$ cat config.mk
export PLATFORM = ihp-sg13g2
export DESIGN_NAME = s7_stoper_ctrl
export DESIGN_NICKNAME = d
export VERILOG_FILES = /design/src/rtl/s7_stoper_ctrl.sv
export SDC_FILE = /design/constraint.sdc
export NUM_CORES = 1
export LEC_CHECK = 0
export BUFFER_PORTS_ARGS = -buffer_cell sg13g2_buf_4
export CORE_MARGIN = 18
export CORE_UTILIZATION = 35
export CTS_CLUSTER_DIAMETER = 200
export DETAILED_ROUTE_END_ITERATION = 10
export PLACE_DENSITY_LB_ADDON = 0.12
export SLEW_MARGIN = 30
export SYNTH_ARGS = -nofsm -noshare
export SYNTH_HDL_FRONTEND = slang
export SYNTH_SLANG_ARGS = --single-unit
export TNS_END_PERCENT = 10
$ cat constraint.sdc
create_clock -name i_clk -period 4.63 [get_ports i_clk]
set_input_delay 0.6945 -clock i_clk [delete_from_list [all_inputs] [get_ports i_clk]]
set_output_delay 0.6945 -clock i_clk [all_outputs]
set_load 0.01 [all_outputs]
$ cat src/rtl/s7_stoper_ctrl.sv
// s7_stoper_ctrl
//   Stopwatch with start/stop, lap-freeze and clear buttons. It holds a BCD time
//   counter (hundredths, seconds, minutes, hours), a control FSM, a 1/100 s tick
//   prescaler and a digit scanner for a multiplexed 7-segment display.
// Ports
//   i_clk           system clock
//   i_rst           asynchronous reset, active-low
//   i_start_stop    start/stop button (async level, acts on rising edge)
//   i_lap           lap button (async level, acts on rising edge)
//   i_clear         clear button (async level, acts on rising edge)
//   o_segments      segments {g,f,e,d,c,b,a}, active-high
//   o_segments_sel  one-hot digit select, active-high
//   o_bcd_time      displayed BCD value, digit k at [4k+3:4k]
//   o_running       high in RUN or LAP
//   o_lap_active    high in LAP (display frozen)
//   o_overflow      one-cycle pulse when the counter wraps to all-zero
module s7_stoper_ctrl #(
  parameter int DISPLAYS_NUM = 6,
  parameter int TICK_DIV     = 500000,
  parameter int SCAN_DIV     = 50000
) (
  input  logic                      i_clk,
  input  logic                      i_rst,
  input  logic                      i_start_stop,
  input  logic                      i_lap,
  input  logic                      i_clear,
  output logic [6:0]                o_segments,
  output logic [DISPLAYS_NUM-1:0]   o_segments_sel,
  output logic [4*DISPLAYS_NUM-1:0] o_bcd_time,
  output logic                      o_running,
  output logic                      o_lap_active,
  output logic                      o_overflow
);

  localparam int NW = 4 * DISPLAYS_NUM;
  localparam int PW = $clog2(TICK_DIV);
  localparam int SW = $clog2(SCAN_DIV);
  localparam int IW = $clog2(DISPLAYS_NUM);
  localparam logic [PW-1:0] PRESC_LAST = PW'(TICK_DIV - 1);
  localparam logic [SW-1:0] SCAN_LAST  = SW'(SCAN_DIV - 1);
  localparam logic [IW-1:0] IDX_LAST   = IW'(DISPLAYS_NUM - 1);

  typedef enum logic [1:0] {IDLE, RUN, LAP, STOP} state_t;

  // ---------------------------------------------------------------------------
  // Button synchronisers and edge detect. Bit order {clear, lap, start_stop}.
  // The event is registered so an input edge reaches the FSM at edge k+3.
  // ---------------------------------------------------------------------------
  logic [2:0] meta_q, sync_q, prev_q, evt_q;

  always_ff @(posedge i_clk or negedge i_rst) begin
    if (!i_rst) begin
      meta_q <= '0;
      sync_q <= '0;
      prev_q <= '0;
      evt_q  <= '0;
    end else begin
      meta_q <= {i_clear, i_lap, i_start_stop};
      sync_q <= meta_q;
      prev_q <= sync_q;
      evt_q  <= sync_q & ~prev_q;
    end
  end

  logic ss_evt, lap_evt, clr_evt;
  assign ss_evt  = evt_q[0];
  assign lap_evt = evt_q[1];
  assign clr_evt = evt_q[2];

  // ---------------------------------------------------------------------------
  // Control FSM with registered status outputs and the lap capture register.
  // ---------------------------------------------------------------------------
  state_t        state_q;
  logic          running_q, lap_active_q;
  logic [NW-1:0] lap_q, cnt_q;

  always_ff @(posedge i_clk or negedge i_rst) begin
    if (!i_rst) begin
      state_q      <= IDLE;
      running_q    <= 1'b0;
      lap_active_q <= 1'b0;
      lap_q        <= '0;
    end else begin
      case (state_q)
        IDLE: begin
          if (ss_evt) begin
            state_q   <= RUN;
            running_q <= 1'b1;
          end
        end
        RUN: begin
          if (ss_evt) begin
            state_q   <= STOP;
            running_q <= 1'b0;
          end else if (lap_evt) begin
            state_q      <= LAP;
            lap_active_q <= 1'b1;
            lap_q        <= cnt_q;
          end
        end
        LAP: begin
          if (ss_evt) begin
            state_q      <= STOP;
            running_q    <= 1'b0;
            lap_active_q <= 1'b0;
          end else if (lap_evt) begin
            state_q      <= RUN;
            lap_active_q <= 1'b0;
          end
        end
        STOP: begin
          // clear outranks start_stop when both arrive together
          if (clr_evt) begin
            state_q <= IDLE;
          end else if (ss_evt) begin
            state_q   <= RUN;
            running_q <= 1'b1;
          end
        end
        default: begin
          state_q      <= IDLE;
          running_q    <= 1'b0;
          lap_active_q <= 1'b0;
        end
      endcase
    end
  end

  // ---------------------------------------------------------------------------
  // Prescaler and BCD time counter. The carry ripples through every digit in
  // one cycle; the carry out of the top digit marks the wrap to all-zero.
  // ---------------------------------------------------------------------------
  logic [PW-1:0]         presc_q;
  logic                  overflow_q;
  logic                  counting, tick, clear_now;
  logic [DISPLAYS_NUM:0] carry;
  logic [NW-1:0]         cnt_inc;

  assign counting  = (state_q == RUN) || (state_q == LAP);
  assign tick      = counting && (presc_q == PRESC_LAST);
  assign clear_now = (state_q == STOP) && clr_evt;
  assign carry[0]  = tick;

  for (genvar gi = 0; gi < DISPLAYS_NUM; gi++) begin : g_digit
    // tens-of-seconds and tens-of-minutes stop at 5, every other digit at 9
    localparam logic [3:0] DMAX = ((gi == 3) || (gi == 5)) ? 4'd5 : 4'd9;
    logic [3:0] d;
    assign d            = cnt_q[4*gi +: 4];
    assign carry[gi+1]  = carry[gi] && (d == DMAX);
    assign cnt_inc[4*gi +: 4] = !carry[gi]  ? d     :
                                (d == DMAX) ? 4'd0  : d + 4'd1;
  end

  always_ff @(posedge i_clk or negedge i_rst) begin
    if (!i_rst) begin
      presc_q    <= '0;
      cnt_q      <= '0;
      overflow_q <= 1'b0;
    end else begin
      overflow_q <= carry[DISPLAYS_NUM];
      if (clear_now) begin
        presc_q <= '0;
        cnt_q   <= '0;
      end else if (counting) begin
        presc_q <= (presc_q == PRESC_LAST) ? '0 : presc_q + 1'b1;
        if (tick) cnt_q <= cnt_inc;
      end
    end
  end

  // ---------------------------------------------------------------------------
  // Displayed value and digit scanner. Select and segment data load on the
  // same edge from the same index, so they never disagree.
  // ---------------------------------------------------------------------------
  logic [NW-1:0]           bcd_q;
  logic [SW-1:0]           scan_q;
  logic [IW-1:0]           idx_q;
  logic [DISPLAYS_NUM-1:0] sel_q;
  logic [6:0]              seg_q;
  logic [3:0]              disp_digit [DISPLAYS_NUM];

  for (genvar gi = 0; gi < DISPLAYS_NUM; gi++) begin : g_disp
    assign disp_digit[gi] = bcd_q[4*gi +: 4];
  end

  function automatic logic [6:0] seg_decode(input logic [3:0] d);
    case (d)
      4'd0:    seg_decode = 7'h3F;
      4'd1:    seg_decode = 7'h06;
      4'd2:    seg_decode = 7'h5B;
      4'd3:    seg_decode = 7'h4F;
      4'd4:    seg_decode = 7'h66;
      4'd5:    seg_decode = 7'h6D;
      4'd6:    seg_decode = 7'h7D;
      4'd7:    seg_decode = 7'h07;
      4'd8:    seg_decode = 7'h7F;
      4'd9:    seg_decode = 7'h6F;
      default: seg_decode = 7'h00;
    endcase
  endfunction

  always_ff @(posedge i_clk or negedge i_rst) begin
    if (!i_rst) begin
      bcd_q  <= '0;
      scan_q <= '0;
      idx_q  <= '0;
      sel_q  <= '0;
      seg_q  <= 7'h00;
    end else begin
      bcd_q <= (state_q == LAP) ? lap_q : cnt_q;
      if (scan_q == SCAN_LAST) begin
        scan_q <= '0;
        sel_q  <= DISPLAYS_NUM'(1) << idx_q;
        seg_q  <= seg_decode(disp_digit[idx_q]);
        idx_q  <= (idx_q == IDX_LAST) ? '0 : idx_q + 1'b1;
      end else begin
        scan_q <= scan_q + 1'b1;
      end
    end
  end

  assign o_segments     = seg_q;
  assign o_segments_sel = sel_q;
  assign o_bcd_time     = bcd_q;
  assign o_running      = running_q;
  assign o_lap_active   = lap_active_q;
  assign o_overflow     = overflow_q;

endmodule

* Word level (Yosys, flattened, before mapping)
Memory sizes are Yosys's and may differ from the RTL's. A register that Yosys moved wholly into a read port is not among the register bits. Index checks and enable logic that the tools add are counted.
Storage, ports and cells: register bits after elaboration 133, bits in read-only memories 112, input port bits 5, word-level logic and storage cells 123, memories 1
Cells by class: add/sub/neg operators 9, magnitude comparators 1, equal/unequal tests 18, shifts and indexed selects 1, mux-type cells 39, bitwise gates (word level) 4, reductions and logical operators 30
Memories:
- (name not given) | words 16, bits a word 7, read ports 1, clocked after Yosys merged registers in 1, write ports 0, line 187 | case (d)
Operator list (count):
- $mux W24 | 4
- $mux W19 | 3
- $mux W4 | 13
- $add A4 B1 Y4 const B | 6
- $add A19 B1 Y19 const B | 1
- $eq A19 B19 Y1 const B | 1
- $reduce_and A3 Y1 | 6
- $add A16 B1 Y16 const B | 1
- $eq A16 B16 Y1 const B | 1
- $eq A4 B4 Y1 const B | 4
- $mux W16 | 1
- $reduce_bool A2 Y1 | 8
- $bmux W4 S3 | 1
- $mux W2 | 6
- $eq A4 B3 Y1 const B | 2
- $logic_and A1 B1 Y1 | 8
- $pmux W2 S4 | 1
- $mux W1 | 7
- $ne A2 B2 Y1 const B | 3
- $ne A3 B3 Y1 const B | 2
- $reduce_and A2 Y1 | 3
- $shl A1 B3 Y6 const A | 1
- $eq A2 B2 Y1 const B | 2
- $ge A4 B4 Y1 const B | 1
- other kinds (16) | 16

* Logic depth before layout (Yosys ltp)
depth after elaboration 12, gate-level depth with buffers 9

* Least setup slack after synthesis
Ideal clock, no wire load.
kind reg-to-reg, from register presc_q[0], to register cnt_q[13], library setup time 0.124 ns, arrival time 1.370 ns, required time 4.506 ns, setup slack 3.136 ns, cell stages (with the launch flop) 10, path buffers 3, period minus slack after synthesis 1.494 ns, cell sequence dfrbpq_1 > buf_8 > nand4_1 > or2_1 > buf_4 > nor4_2 > buf_8 > nand3_1 > or3_1 > a21oi_2
Between the ends: longest elaborated chain between the ends 7, elaborated cells between the ends (all ways) 8
Ends and longest elaborated chain:
- from (decl) | line 133 | logic [PW-1:0] presc_q;
- from (signal assigned) | line 165 | presc_q <= (presc_q == PRESC_LAST) ? '0 : presc_q + 1'b1;
- $eq A19 B19 Y1 * | line 140 | assign tick = counting && (presc_q == PRESC_LAST);
- $logic_and A1 B1 Y1 * | line 140
- $logic_and A1 B1 Y1 (3 in series) | line 149 | assign carry[gi+1] = carry[gi] && (d == DMAX);
- $reduce_bool A2 Y1 (no line)
- $reduce_and A3 Y1 (no line) *
- to (signal assigned) | line 166 | if (tick) cnt_q <= cnt_inc;
- to (decl) | line 75 | logic [NW-1:0] lap_q, cnt_q;
Every way passes the cells marked *; elsewhere a longest branch is shown, timed or not. A chain may end at the register's enable or synchronous reset.

* Final worst setup path
from register presc_q[0], to register cnt_q[18]
Between the ends: longest elaborated chain between the ends 8, elaborated cells between the ends (all ways) 9
Ends and longest elaborated chain (line):
- $eq A19 B19 Y1 * | 140
- $logic_and A1 B1 Y1 * | 140
- $logic_and A1 B1 Y1 (4 in series) | 149
- $reduce_bool A2 Y1 (no line)
- $reduce_and A3 Y1 (no line) *
Marked as above.

==> flow_metrics.py <==
metrics = {
    "status": {
        "status": "finished, violations left",
        "violations": "fanout limit",
    },
    "timing": {
        "slew_viol_final": 0,
        "finClkSkew_ps": 9.91,
        "fmax_mhz": 497,
        "min_period_ps": 2010,
        "relSlewSlack_pct": 83.1,
        "period_share_pct": 43.4,
        "setup_slack_ps": 2620,
        "rsz0062_at_grt": "false",
        "drv_fanout": 1,
        "setup_tns_ps": 0,
        "setup_violations": 0,
        "tightest_slew_ps": 423,
        "hold_viol": 0,
    },
    "die": {
        "core_area_um2": 34700,
        "die-area_um2": 50100,
        "core.rowCount": 49,
        "tapCellCount": 0,
        "die_h_um": 224,
        "die_w_um": 224,
        "pin_count": 45,
        "start_util_pct": 35.6,
    },
    "cts": {
        "root_buffer": "buf_8",
        "clk_pin_slew_ps": 30,
        "cts_resized": 0,
        "cts_tree": "done",
        "hold_buffers": 0,
        "cts_buffers": 49,
        "clk_latency_ps": 370,
        "cts_max_level": 5,
        "cts.sinks": 140,
        "postCtsSetupBuffers": 0,
        "clockBufferDepth": 3,
    },
    "grt": {
        "antenna_found_initial": 0,
        "grt_pass1_vias": 5191,
        "gr-usage-all-layers_pct": 5.88,
        "grt_pass1_wl_mm": 34.8,
        "grt_max_degree": 17,
        "grt_overflow_total": 0,
    },
    "layout": {
        "multiInputGateArea_um2": 4850,
        "fin_nets": 794,
        "drive_gt1_share_pct": 12.1,
        "antenna_cells": 0,
        "layout_common_cells": "dfrbpq_1 (140), nand2_1 (65), o21ai_1 (61)",
        "area_delta_synth_final_pct": 17.5,
        "layout_commonest_cell": "dfrbpq_1",
        "layout.area.seq_um2": 6860,
        "fin_area_um2": 14500,
        "fillers": 2103,
    },
    "drt": {
        "detail-route-antenna-nets": 0,
        "dr.first_iter.drc_count": 242,
        "vias": 5205,
        "drt_first_pass_iters": 4,
        "wl_per_cell_um": 27.4,
        "routed_via_density": 6.51,
        "routed_wl_mm": 21.9,
        "drc": 0,
    },
    "yosys": {
        "synth.distinct_cells": 31,
        "synthesis.nets": 696,
        "synth_warnings": 1,
        "synth_top_area_share_pct": 55.5,
        "syn_area_um2": 12300,
        "synth_flop_cell": "dfrbpq_1",
        "synth_top_cell_by_area": "dfrbpq_1",
        "postSynthCellCount": 691,
        "ys_seq_area_share_pct": 55.5,
        "synth.avg_cell_area_um2": 17.9,
        "ys_top_cells_by_area": "dfrbpq_1 (56%), mux2_1 (6.2%), o21ai_1 (4.5%)",
        "synth_seq_cells": 140,
    },
    "min_path": {
        "hp-class": "register to register",
    },
    "run": {
        "maxCapViolations": 0,
    },
    "setup_path": {
        "crit_arrival_ps": 2240,
        "cp_max_fo": 8,
        "end_kind": "register",
        "start_kind": "register",
        "path_class": "register to register",
        "crit_slowest_cell": "nor4_2",
        "crit_required_ps": 4860,
        "max_stage_delay_ps": 400,
        "crit_path_cell_trace": "nand4_1, or2_1, nor4_2, nand3_1, or3_1, a21oi_1",
    },
    "placed_design": {
        "placed_area_um2": 12900,
        "gp_congestion": 0.484,
        "io_buffers": 44,
        "dp_slack_ps": 2500,
        "post-dp-hpwl_mm": 16.4,
    },
    "power_and_ir_drop": {
        "p_per_area_nw_per_um2": 241,
        "leakage_nw": 1350,
        "irDropWorstVdd_mv": 3.40,
    },
}
-- logic make-up after synthesis --
kind of cell              after synthesis  synth area share (%)
and+or+nand+nor                       264                  19.1
DFF                                   140                  55.5
muxes                                  42                  6.17
AOI/OAI and AO/OA                     131                  10.7
buffers and inverters                  86                  5.17
xor gates and xnor gates               28                  3.29
-- state kept, by name (all words and copies together) (netlist names), 6 cells and up --
name            cells
scan_q             16
o_segments          7
o_bcd_time         24
presc_q            19
lap_q              24
cnt_q              24
o_segments_sel      6
-- where the power goes --
group	switching, mW	internal, mW	total, mW
Sequential	0.0239	1.69	1.71
Clock	0.433	1.03	1.46
Combinational	0.200	0.122	0.322
-- critical path: cells and delay by family (launching register included) --
family | cells | cell delay, ps
AND/OR/NAND/NOR | 5 | 1560
AO/OA/AOI/OAI | 1 | 80
flip-flops | 1 | 240
-- final timing paths --
path	start	end	slack [ps]	cells after the start
max	presc_q[0]	cnt_q[18]	2620	6
min	meta_q[1]	sync_q[1]	190	0
max reg2reg	presc_q[0]	cnt_q[18]	2620	6
min reg2reg	meta_q[1]	sync_q[1]	190	0
max in group asynchronous	i_rst	lap_q[15]	2920	6
min in group asynchronous	i_rst	sync_q[1]	540	1
-- layer usage --
| layer | wire length (µm) | track usage (%) | vias up |
|---|---|---|---|
| Metal1 | - | - | 2711 |
| Metal2 | 11600 | 14.6 | 2387 |
| Metal3 | 9770 | 9.52 | 107 |
| Metal4 | 524 | 0 | 0 |
| Metal5 | 0 | 0 | - |
-- stage by stage --
stage | util (%) | power [mW] | cells | hold WS, ps
floorplan | - | 1.96 | 691 | 184
global route | 41.8 | 3.62 | 799 | 194
CTS | 41.8 | 3.52 | 799 | 191
global placement | 37.3 | 2.03 | 738 | 186
detailed placement | 37.3 | 2.04 | 738 | 184
finish | 41.8 | 3.50 | 799 | 191
-- cell type report --
class / count / share of cell area (%)
clock buffer: 49 / 10.4
clock inverter: 12 / 0.450
inverter: 31 / 1.16
multi-input combinational: 465 / 33.4
sequential: 140 / 47.3
timing repair buffer: 102 / 7.30
-- synthesized netlist by cell type (4+ instances only) --
master,number
nand2_1,65
a221oi_1,12
nor3_1,17
or2_1,5
and2_1,15
xor2_1,12
and4_1,6
or3_1,6
nand3b_1,4
a21oi_1,35
nor2_1,54
buf_2,4
nand3_1,22
buf_1,46
mux2_1,42
dfrbpq_1,140
xnor2_1,16
inv_1,31
nor4_1,13
nand4_1,16
nor2b_1,19
o21ai_1,61
a21o_1,13
a22oi_1,9
and3_1,4
nand2b_1,14
(Power assumes the default switching activity.)
